[src/rtl/shiftreg_in.sv]
`default_nettype none
// ============================================================================
// Module   : shiftreg_in
// Purpose  : Framed serial-to-parallel receiver. Data arrives MSB first,
//            qualified by frame. A shift register and bit counter feed a
//            double-buffered holding register with a valid/ack handshake.
//            Each frame yields at most one byte. A frame that is cut short
//            raises a one-cycle frame_error pulse.
// Option   : SHIFTREG_IN_OVERRUN_EN
//            When defined, a byte that completes while the holding register
//            is still unread is discarded and the sticky overrun flag is set.
//            When undefined, that byte overwrites the holding register and
//            overrun is tied to 0.
// Revision : 1.0 - initial release
// ============================================================================
module shiftreg_in (
  input  logic       serial_clk,
  input  logic       reset_n,
  input  logic       serial_in,
  input  logic       frame,
  input  logic       data_ack,
  input  logic       overrun_clr,
  output logic [7:0] data_out,
  output logic       data_valid,
  output logic       busy,
  output logic       frame_error,
  output logic       overrun
);

  typedef enum logic [1:0] {
    IDLE      = 2'd0,
    SHIFT     = 2'd1,
    WAIT_IDLE = 2'd2
  } state_t;

  state_t      state_q;
  logic [7:0]  shift_data_q;
  logic [3:0]  bit_cnt_q;
  logic [7:0]  data_out_q;
  logic        data_valid_q;
  logic        busy_q;
  logic        frame_error_q;
  logic [7:0]  byte_d;

  // The byte as it stands once the current bit is appended (valid on the 8th bit)
  assign byte_d = {shift_data_q[6:0], serial_in};

`ifdef SHIFTREG_IN_OVERRUN_EN
  logic overrun_q;
`else
  logic w_unused;
  assign w_unused = overrun_clr;
`endif

  // Receive FSM, shift path, holding register and status flags
  always_ff @(posedge serial_clk or negedge reset_n) begin
    if (!reset_n) begin
      state_q       <= IDLE;
      shift_data_q  <= 8'h00;
      bit_cnt_q     <= 4'd0;
      data_out_q    <= 8'h00;
      data_valid_q  <= 1'b0;
      busy_q        <= 1'b0;
      frame_error_q <= 1'b0;
`ifdef SHIFTREG_IN_OVERRUN_EN
      overrun_q     <= 1'b0;
`endif
    end else begin
      frame_error_q <= 1'b0;

      // A consumer read empties the holding register; a completion below may refill it
      if (data_ack && data_valid_q) begin
        data_valid_q <= 1'b0;
      end

`ifdef SHIFTREG_IN_OVERRUN_EN
      // Clear first so that a coinciding overrun event below takes priority
      if (overrun_clr) begin
        overrun_q <= 1'b0;
      end
`endif

      case (state_q)
        IDLE: begin
          if (frame) begin
            shift_data_q <= {7'h00, serial_in};
            bit_cnt_q    <= 4'd1;
            state_q      <= SHIFT;
            busy_q       <= 1'b1;
          end
        end

        SHIFT: begin
          if (!frame) begin
            // Frame ended early: drop the partial byte, holding register untouched
            shift_data_q  <= 8'h00;
            bit_cnt_q     <= 4'd0;
            state_q       <= IDLE;
            busy_q        <= 1'b0;
            frame_error_q <= 1'b1;
          end else if (bit_cnt_q == 4'd7) begin
            shift_data_q <= byte_d;
            bit_cnt_q    <= 4'd0;
            state_q      <= WAIT_IDLE;
            busy_q       <= 1'b0;
`ifdef SHIFTREG_IN_OVERRUN_EN
            if (data_valid_q && !data_ack) begin
              overrun_q <= 1'b1;
            end else begin
              data_out_q   <= byte_d;
              data_valid_q <= 1'b1;
            end
`else
            data_out_q   <= byte_d;
            data_valid_q <= 1'b1;
`endif
          end else begin
            shift_data_q <= byte_d;
            bit_cnt_q    <= bit_cnt_q + 4'd1;
          end
        end

        WAIT_IDLE: begin
          // Remaining bits of an over-long frame are ignored
          if (!frame) begin
            state_q <= IDLE;
          end
        end

        default: begin
          state_q   <= IDLE;
          bit_cnt_q <= 4'd0;
          busy_q    <= 1'b0;
        end
      endcase
    end
  end

  assign data_out    = data_out_q;
  assign data_valid  = data_valid_q;
  assign busy        = busy_q;
  assign frame_error = frame_error_q;
`ifdef SHIFTREG_IN_OVERRUN_EN
  assign overrun     = overrun_q;
`else
  assign overrun     = 1'b0;
`endif

endmodule
`default_nettype wire

[config.mk]
export PLATFORM = asap7
export DESIGN_NAME = shiftreg_in
export DESIGN_NICKNAME = d
export VERILOG_FILES = /design/src/rtl/shiftreg_in.sv
export SDC_FILE = /design/constraint.sdc
export NUM_CORES = 1
export LEC_CHECK = 0
export ABC_CLOCK_PERIOD_IN_PS = 240
export BUFFER_PORTS_ARGS = -buffer_cell BUFx2_ASAP7_75t_R
export CORE_AREA = 1 1 7.9 7.4
export CORNER = TC
export DETAILED_ROUTE_END_ITERATION = 16
export DIE_AREA = 0 0 8.9 8.4
export GPL_TIMING_DRIVEN = 0
export HOLD_SLACK_MARGIN = 2.0
export PLACE_DENSITY_LB_ADDON = 0.3
export SETUP_SLACK_MARGIN = 5.0
export SLEW_MARGIN = 20
export SYNTH_ARGS = -nofsm -noshare
export SYNTH_HDL_FRONTEND = slang
export SYNTH_SLANG_ARGS = --single-unit
[constraint.sdc]
# times in ps, capacitances in fF
create_clock -name serial_clk -period 240 [get_ports serial_clk]
set_clock_uncertainty 5 [all_clocks]
set_input_delay 72 -clock serial_clk [delete_from_list [all_inputs] [get_ports serial_clk]]
set_output_delay 72 -clock serial_clk [all_outputs]
set_load 3 [all_outputs]
=== Yosys cells after proc, flatten, opt, wreduce, memory -nomap -nowiden ===
Index checks and enable logic that the tools add are counted.

* Flip-flop bits (word level): 24
* Logic and storage cells: 45
* Output and inout port bits: 12
* Input bits: 6

* Muxes and demuxes: 22
* Bitwise gates (word level): 1
* Equal/unequal tests: 6
* Reductions and logical operators: 8
* Add/subtract/negate cells: 1

{| class="wikitable"
|+ Operator list
! cell !! count
|-
| $mux 7 || 2
|-
| $pmux 7 s2 || 1
|-
| $mux 4 || 3
|-
| $pmux 4 s3 || 1
|-
| $mux 1 || 9
|-
| $reduce_and 3->1 || 3
|-
| $mux 2 || 4
|-
| $pmux 2 s3 || 1
|-
| $add 4x1->4 const B || 1
|-
| $eq 4x3->1 const B || 1
|-
| $ne 2x2->1 const B || 2
|-
| $reduce_and 2->1 || 2
|-
| $ne 3x3->1 const B || 1
|-
| $pmux 1 s3 || 1
|-
| $eq 2x1->1 const B || 1
|-
| $eq 2x2->1 const B || 1
|-
| $logic_not 2->1 || 1
|-
| $reduce_bool 2->1 || 1
|-
| $logic_and 1x1->1 || 1
|-
| $not 1->1 || 1
|}

=== Depth between registers and ports, before layout ===
Gate-level depths: netlist of run 1.

* Depth in word-level cells: 5
* Depth in mapped cells: 5

=== Worst setup path before layout of run 1 ===
OpenSTA, ideal clock, no wires.

* Path type: reg2reg
* From: register state_q[0]
* To: register shift_data_q[6]
* Clock period less this slack: 219.8 ps
* Data arrival time: 186.9 ps
* Path buffers: 1
* Path slack: 20.2 ps
* Required time: 207.1 ps
* Cell stages (with the launch flop): 5
* Setup time: 27.9 ps
* Cell sequence: DFFASRHQNx1 INVx1 OA21x2 BUFx2 OAI22x1

* Cells in the longest elaborated chain, start to end: 3
* Elaborated cells between the ends (all ways): 6

{| class="wikitable"
|+ Ends and longest elaborated chain
! item !! RTL line !! RTL
|-
| from (decl) || 36 || <nowiki>state_t state_q;</nowiki>
|-
| from (signal assigned) || 58 || <nowiki>state_q <= IDLE;</nowiki>
|-
| from (signal assigned) || 88 || <nowiki>state_q <= SHIFT;</nowiki>
|-
| from (signal assigned) || 98 || <nowiki>state_q <= IDLE;</nowiki>
|-
| $eq 2x1->1 or $logic_not 2->1 (tied branches) || 83 || <nowiki>case (state_q)</nowiki>
|-
| $reduce_bool 2->1 (no source line) or $ne 2x2->1 (tied branches) || n/a ||
|-
| $reduce_and 2->1 (no source line) || n/a ||
|-
| to (signal assigned) || 86 || <nowiki>shift_data_q <= {7'h00, serial_in};</nowiki>
|-
| to (signal assigned) || 102 || <nowiki>shift_data_q <= byte_d;</nowiki>
|-
| to (signal assigned) || 118 || <nowiki>shift_data_q <= byte_d;</nowiki>
|-
| to (decl) || 37 || <nowiki>logic [7:0] shift_data_q;</nowiki>
|}

Several ways; a longest one is shown, not always the timed one.
A chain may end at the register's enable or synchronous reset.

=== Worst setup path in the final report of run 1 ===
* From: register busy_q, in the netlist busy
* To: output port busy

{| class="wikitable"
|+ RTL lines
! item !! RTL line !! RTL
|-
| from (decl) || 41 || <nowiki>logic busy_q;</nowiki>
|-
| from (signal assigned) || 63 || <nowiki>busy_q <= 1'b0;</nowiki>
|-
| from (signal assigned) || 89 || <nowiki>busy_q <= 1'b1;</nowiki>
|-
| from (signal assigned) || 99 || <nowiki>busy_q <= 1'b0;</nowiki>
|-
| to (decl) || 25 || <nowiki>output logic busy,</nowiki>
|}

No word-level cell between the ends.

==> results of run 1 <==
## logic make-up after synthesis
kind of cell           share of synthesized area
other                                    0.00541
buffers and inverters                     0.0793
AO/OA/AOI/OAI                              0.169
AND/OR/NAND/NOR                            0.184
flip-flops                                 0.562
## state kept, by name (all words and copies together), names as in the netlist
register	count
shift_data_q	7
data_out	8
state_q	2
data_valid	1
frame_error	1
bit_cnt_q	4
busy	1
## metrics by stage
| step | setup WS, ps | util | power, mW | hold slack (ps) |
|---|---|---|---|---|
| 6_report | 8.52 | 0.500 | 0.199 | 20.9 |
| 5_1_grt | 1.79 | 0.500 | 0.206 | 18.9 |
| 4_1_cts | 5.02 | 0.484 | 0.195 | 19.3 |
| 3_5_place_dp | 4.67 | 0.461 | 0.133 | 52.4 |
| 3_3_place_gp | 6.70 | 0.461 | 0.132 | 52.0 |
| 2_1_floorplan | 20.2 | - | 0.123 | 45.8 |
## synthesized netlist by cell type (all sizes together)
library cell  instances
OR3                   4
AO21                  3
AND4                  2
NOR3                  1
TIEHI                 1
DFFASRHQN            24
NAND2                 5
OAI21                 1
OAI22                 7
AND5                  8
INV                  17
AND3                  4
AND2                  3
BUF                   6
OA21                  5
AOI21                 7
OR4                   2
TIELO                 1
## power by group through the flow
stage               combinational [mW]  clock [mW]  sequential, mW
floorplan                       0.0235           0          0.0994
global placement                0.0322           0           0.100
detailed placement              0.0325           0           0.100
CTS                             0.0368      0.0624          0.0961
global route                    0.0453      0.0646          0.0959
finish                          0.0428      0.0602          0.0956
## layer usage
| metal | vias to the layer above | wire length, um |
|---|---|---|
| M1 | 435 | - |
| M2 | 606 | 111 |
| M6 | 0 | 0 |
| M7 | - | 0 |
| M4 | 12 | 17 |
| M5 | 0 | 11 |
| M3 | 38 | 127 |
## critical path: stages, from the launching register on
cell         delay (ps)
DFFASRHQNx1          67
INVx2                14
BUFx2                25
## worst max path at each step
| stage | startpoint | endpoint | slack (ps) | depth (start not counted) |
|---|---|---|---|---|
| final | busy | busy | 9 | 2 |
| after global routing | busy | busy | 2 | 2 |
| after CTS | data_out[5] | data_out[5] | 5 | 2 |
| after detailed placement | state_q[0] | shift_data_q[6] | 5 | 4 |
| after global placement | state_q[0] | shift_data_q[6] | 7 | 4 |
| after floorplan | state_q[0] | shift_data_q[6] | 20 | 4 |
## layout make-up
cell class	count	area, um2
tie	25	1.09
sequential	24	9.10
multi-input combinational	52	5.72
clock buffer	4	0.394
buffer	6	0.539
fill	221	21.3
timing repair buffer	29	2.35
inverter	17	0.758
tap	46	1.34
## cells in the final DEF (no fill, tap or decap)
| master | count |
|---|---|
| AND3x1 | 4 |
| AO21x1 | 2 |
| BUFx2 | 19 |
| INVx1 | 16 |
| AND4x1 | 1 |
| OR4x1 | 2 |
| OAI21x1 | 1 |
| TIEHIx1 | 24 |
| BUFx6f | 1 |
| AOI21x1 | 7 |
| NAND2x1 | 4 |
| INVx2 | 1 |
| AND5x1 | 8 |
| BUFx8 | 1 |
| AO21x2 | 1 |
| OAI22x1 | 7 |
| DFFASRHQNx1 | 24 |
| NAND2x2 | 1 |
| NOR3x1 | 1 |
| AND4x2 | 1 |
| BUFx3 | 18 |
| AND2x2 | 3 |
| TIELOx1 | 1 |
| OA21x2 | 5 |
| OR3x1 | 4 |
## repair_timing
action,4_1_cts,5_1_grt
setup buffers,7,7
resized for setup,0,3
pin swaps,0,0
setup endpoints to repair,18,13
==> impl_metrics.toml, run 1 <==
[power_and_ir_drop]
netSwitchingPower_mw = 0.0618
pwr-share-clk = 0.303
p_per_area_nw_per_um2 = 9330
pwr-share-comb = 0.215
switching_share = 0.311
p_leak_nw = 15.7
seq_power_share = 0.481
vdd_drop_max_mv = 2.71
power.internal_mw = 0.137

[cells_and_area]
stdcell_count = 203
syn_to_final_growth_pct = 31.5
drive_above_1_share = 0.325
final_nets = 164
final_area_um2 = 21.3
antenna_cells = 0

[sta]
tightest_slew_ps = 103
period_share = 0.965
finalHoldViolCount = 0
slew_headroom = 0.678
slew_violations = 0
rsz0062_at_grt = "true"
min_period_ps = 231
fin_setup_tns_ps = 0
max_freq_mhz = 4320
setup_viol = 0

[global_route]
grt_max_degree = 25
track_usage = 0.0472
gr-usage-m4 = 0.0145
grtUsagem3 = 0.0861
grt_pass1_wl_um = 449
first_global_vias = 1009
busiest_layer = "M2"
grt_util_m2 = 0.112
grt_overflow = 0

[cts]
insertion_delay_ps = 49
ctsHtreeMaxLevel = 1
cts-root-buf = "BUFx2"
clkTransAtPathRegs_ps = 39
clockBufferDepth = 2
cts-buffers-inserted = 3
cts_tree = "done"
postCtsHoldBufs = 0
cts.sinks = 24

[yosys]
netlist_area_um2 = 16.2
ys_seq_area_frac = 0.562
netlist_instances = 101
yosysTopAreaCell = "DFFASRHQNx1"
yosys_warnings = 1
synth_top_area_share = 0.562
ys_types = 23
synthTopCellsByArea = "DFFASRHQNx1 (56%), OAI22x1 (6.3%), AND5x1 (5.8%)"
synth_seq_cells = 24
syn_area_per_cell_um2 = 0.160

[critical_path]
r2r_setup_slack_ps = 10
r2r_start = "bit_cnt_q[1]"
reg2reg_to = "data_out[5]"
start_kind = "flop"
crit_arrival_ps = 154
rr_worst_depth = 4
critical_path_class = "flop to primary output"
cp_max_fo = 3
worst_ep_required_time_ps = 163
end_kind = "primary output"

[place]
hpwl_um = 197
dp.cells = 185
gp_congestion = 0.471
placed_area_um2 = 19.6
io_buffers = 15

[floorplanning]
initial_core_util = 0.380
fp.dieW_um = 8.90
rows = 23
ioPinCount = 18
dieArea_um2 = 74.8
die_h_um = 8.40
core_area_um2 = 42.6

[route]
routedWlPerCell_um = 1.33
ant_nets = 0
vias_per_cell = 5.37
wirelength_um = 269
drt_iter0_markers = 14
post-route-drc-count = 0
drtPass1Iterations = 2
via_count = 1091

[min_path]
hold_end = "data_valid"
holdCritStartpoint = "data_ack"
hold_depth = 2
hold_path.class = "input pin to flop"

[outcome]
status = "complete, no violations"

[run]
maxCapViolations = 0
(Power assumes the default switching activity.)
==> inputs of run 2 (changes only) <==
--- a/config.mk
+++ b/config.mk
@@ -11,7 +11,6 @@
 export CORNER = TC
 export DETAILED_ROUTE_END_ITERATION = 16
 export DIE_AREA = 0 0 8.9 8.4
-export GPL_TIMING_DRIVEN = 0
 export HOLD_SLACK_MARGIN = 2.0
 export PLACE_DENSITY_LB_ADDON = 0.3
 export SETUP_SLACK_MARGIN = 5.0
==> impl_metrics.toml, run 2 (synthesis results as in run 1) <==
[outcome]
status = "complete, no violations"

[critical_path]
critPathSlowestCell = "DFFASRHQNx1"
start_kind = "flop"
end_kind = "primary output"
crit_buf_inv = 2
cp_top_family = "flip-flops"
slowest_delay_ps = 69
worstPathCellList = "INVx1 -> BUFx3"
cp_max_fo = 2
worst_ep_required_time_ps = 163
critical_path_class = "flop to primary output"
crit_arrival_ps = 156

[power_and_ir_drop]
vdd_drop_max_mv = 2.84
p_leak_nw = 16.7
p_total_mw = 0.203
p_per_area_nw_per_um2 = 9410

[sta]
tightest_slew_ps = 104
setup_viol = 0
period_share = 0.969
min_period_ps = 233
rsz0062_at_grt = "true"
whs_ps = 17.5
max_freq_mhz = 4300
slew_headroom = 0.675
slew_violations = 0
finalHoldViolCount = 0

[cells_and_area]
largest_reg_flops = 8
final_cell_mix = "BUFx3 (31), DFFASRHQNx1 (24), TIEHIx1 (24)"
fill_cells = 224
stdcell_count = 205
antenna_cells = 0
mostFrequentLayoutCell = "BUFx3"
drive_above_1_share = 0.327
seq_area_um2 = 9.10
final_area_um2 = 21.6
final_nets = 166
syn_to_final_growth_pct = 33.5
multiInputGateArea_um2 = 5.72

[route]
route.m4.wl_um = 18
drtPass1Iterations = 2
wirelength_um = 293
routedWlPerCell_um = 1.43
post-route-drc-count = 0
via_count = 1138
ant_nets = 0
m2_length_um = 112
vias_per_cell = 5.55
wl_m3_um = 151
drt_iter0_markers = 27

[place]
io_buffers = 15
dp.cells = 186
gp_congestion = 0.488
hpwl_um = 206
placed_area_um2 = 19.8

[cts]
clkTransAtPathRegs_ps = 40
cts-buffers-inserted = 3
insertion_delay_ps = 50
cts-root-buf = "BUFx2"
cts_tree = "done"
clockBufferDepth = 2
ctsHtreeMaxLevel = 1
cts.sinks = 24

[floorplanning]
initial_core_util = 0.380
die_h_um = 8.40
rows = 23
core_area_um2 = 42.6
fp.dieW_um = 8.90
ioPinCount = 18
dieArea_um2 = 74.8

[global_route]
first_global_vias = 1097
grt_overflow = 0
grt_max_degree = 25
track_usage = 0.0518
grt_pass1_wl_um = 483

[run]
maxCapViolations = 0

[min_path]
hold_path.class = "input pin to flop"
[run 2: worst paths after layout]
path | startpoint | endpoint | slack [ps] | cells past startpoint
worst max-delay path | data_out[5] | data_out[5] | 7 | 2
worst min-delay path | data_ack | data_valid | 17 | 2
worst max register to register | bit_cnt_q[2] | data_out[5] | 16 | 4
worst min register to register | shift_data_q[6] | shift_data_q[6] | 50 | 1
max in group asynchronous | reset_n | data_out[6] | 179 | 1
min in group asynchronous | reset_n | bit_cnt_q[2] | 24 | 1
[run 2: repair_timing]
item,CTS,global route
pin swaps,0,0
gates cloned,0,0
gates resized for setup,0,10
hold buffers,0,0
setup endpoints to repair,9,10
setup buffers,9,6
[run 2: layout make-up]
cell class                 instances  area share
tie                               25      0.0506
timing repair buffer              37       0.149
tap                               46      0.0621
multi-input combinational         52       0.265
sequential                        24       0.421
inverter                          17      0.0344
clock buffer                       4      0.0182
[run 2: routing by layer]
| layer | share of wire | up-vias | global-route usage |
|---|---|---|---|
| M7 | 0 | - | 0 |
| M6 | 0 | 0 | 0 |
| M5 | 0.038 | 0 | 0.0232 |
| M4 | 0.061 | 13 | 0.0150 |
| M3 | 0.52 | 44 | 0.107 |
| M2 | 0.38 | 642 | 0.109 |
| M1 | - | 439 | - |
[run 2: report_power, final]
group / internal [mW] / leakage (nW) / switching, mW / total, mW
Combinational: 0.0210 / 12.3 / 0.0247 / 0.0458
Clock: 0.0269 / 0.443 / 0.0359 / 0.0628
Sequential: 0.0904 / 4.03 / 0.00426 / 0.0947
[run 2: per-stage QoR]
stage                     utilization  TNS (ps)  worst slack, ps
after floorplan                     -         0             20.2
after global placement          0.464         0             13.2
after detailed placement        0.464         0             11.5
after CTS                       0.492         0             6.31
after global routing            0.507    -0.611           -0.611
final                           0.507         0             7.43
==> inputs of run 3 (changes only) <==
--- a/config.mk
+++ b/config.mk
@@ -12,7 +12,6 @@
 export DETAILED_ROUTE_END_ITERATION = 16
 export DIE_AREA = 0 0 8.9 8.4
 export HOLD_SLACK_MARGIN = 2.0
-export PLACE_DENSITY_LB_ADDON = 0.3
 export SETUP_SLACK_MARGIN = 5.0
 export SLEW_MARGIN = 20
 export SYNTH_ARGS = -nofsm -noshare
==> impl_metrics.toml, run 3 (synthesis results as in run 1) <==
[route]
drtPass1Iterations = 3
routedWlPerCell_um = 1.33
post-route-drc-count = 0
drt_iter0_markers = 45
wirelength_um = 269
vias_per_cell = 5.40
ant_nets = 0
via_count = 1097

[power_and_ir_drop]
power.internal_mw = 0.125
pwr-share-clk = 0.271
p_per_area_nw_per_um2 = 8900
switching_share = 0.342
p_leak_nw = 16.3
netSwitchingPower_mw = 0.0649
pwr-share-comb = 0.232
seq_power_share = 0.497
vdd_drop_max_mv = 3.04
p_total_mw = 0.190

[place]
gp_congestion = 0.475
pre_cts_ws_ps = 10.2
hpwl_um = 198
dp.cells = 186
io_buffers = 15

[sta]
rsz0062_at_grt = "true"
max_freq_mhz = 4310
period_share = 0.967
min_period_ps = 232
slew_violations = 0
slew_headroom = 0.678
finalHoldViolCount = 0
layout_setup_ws_ps = 7.91
tightest_slew_ps = 103
setup_viol = 0
fin_setup_tns_ps = 0

[min_path]
holdCritStartpoint = "data_ack"
hold_end = "data_valid"
hold_depth = 2
hold_path.class = "input pin to flop"

[run]
maxCapViolations = 0

[floorplanning]
die_h_um = 8.40
ioPinCount = 18
dieArea_um2 = 74.8
rows = 23
initial_core_util = 0.380
core_area_um2 = 42.6
fp.dieW_um = 8.90

[critical_path]
reg2reg_to = "data_out[5]"
startpoint = "data_out[4]"
end_kind = "primary output"
crit_arrival_ps = 155
r2r_start = "bit_cnt_q[2]"
worst_ep_required_time_ps = 163
rr_worst_depth = 4
critical_path_class = "flop to primary output"
start_kind = "flop"
worstPathCellList = "INVx1 -> BUFx3"
r2r_setup_slack_ps = 16
cp_max_fo = 2
critPathSlowestCell = "DFFASRHQNx1"
slowest_delay_ps = 70

[cts]
clkTransAtPathRegs_ps = 43
ctsHtreeMaxLevel = 1
cts-root-buf = "BUFx2"
cts-buffers-inserted = 3
cts.sinks = 24
clockBufferDepth = 2
insertion_delay_ps = 49
cts_tree = "done"

[cells_and_area]
fin_util = 0.501
stdcell_count = 203
mostFrequentLayoutCell = "BUFx3"
final_cell_mix = "BUFx3 (29), DFFASRHQNx1 (24), TIEHIx1 (24)"
drive_above_1_share = 0.318
final_nets = 164
largest_reg_flops = 8
syn_to_final_growth_pct = 31.8
antenna_cells = 0

[global_route]
track_usage = 0.0483
grt_overflow = 0
grt_pass1_wl_um = 458
grt_max_degree = 25
first_global_vias = 1021

[outcome]
status = "complete, no violations"
## run 3: cell count changes in the layout (fill, tap and decap cells not counted)
cell   before  now
BUFx3      31   29
BUFx8       1    0
INVx3       0    1
## run 3: power by group through the flow
stage | logic (mW) | registers (mW) | clock network [mW]
after global placement | 0.0361 | 0.0979 | 0
after global routing | 0.0465 | 0.0947 | 0.0555
after detailed placement | 0.0365 | 0.0982 | 0
after floorplan | 0.0235 | 0.0994 | 0
final | 0.0440 | 0.0943 | 0.0516
after CTS | 0.0414 | 0.0943 | 0.0529
## run 3: layer usage
layer	routed length (um)	track usage	up-vias	share of wire
M1	-	-	435	-
M2	108	0.107	617	0.40
M3	136	0.0980	32	0.51
M4	12	0.0100	13	0.045
M5	12	0.0215	0	0.045
M6	0	0	0	0
M7	0	0	-	0
## run 3: repair_timing
| action | CTS | global route |
|---|---|---|
| hold buffers | 0 | 0 |
| resized for setup | 0 | 10 |
| setup buffers | 9 | 4 |
| setup endpoints to repair | 9 | 10 |
## run 3: worst max-delay path by stage
stage | depth (start not counted) | end
2_1_floorplan | 4 | shift_data_q[6]
3_3_place_gp | 4 | data_out[0]
3_5_place_dp | 4 | data_out[0]
4_1_cts | 2 | data_out[5]
5_1_grt | 2 | data_out[4]
6_report | 2 | data_out[4]
## run 3: stage by stage
stage,area (um2),hold slack (ps)
finish,21.3,17.0
global route,21.3,14.4
global placement,19.8,52.0
detailed placement,19.8,51.9
floorplan,17.2,45.8
CTS,20.8,16.6
## run 3: layout make-up
cell class	instances	area, um2
Sequential cell	24	9.10
Tie cell	25	1.09
Multi-Input combinational cell	52	5.72
Fill cell	213	21.3
Inverter	17	0.744
Tap cell	46	1.34
Clock buffer	3	0.219
Clock inverter	1	0.0729
Timing Repair Buffer	35	3.05
## run 3: worst max-delay path, delay by kind of cell (launching register included)
kind / cells / cell delay, ps
buffers and inverters: 2 / 35
DFF: 1 / 70
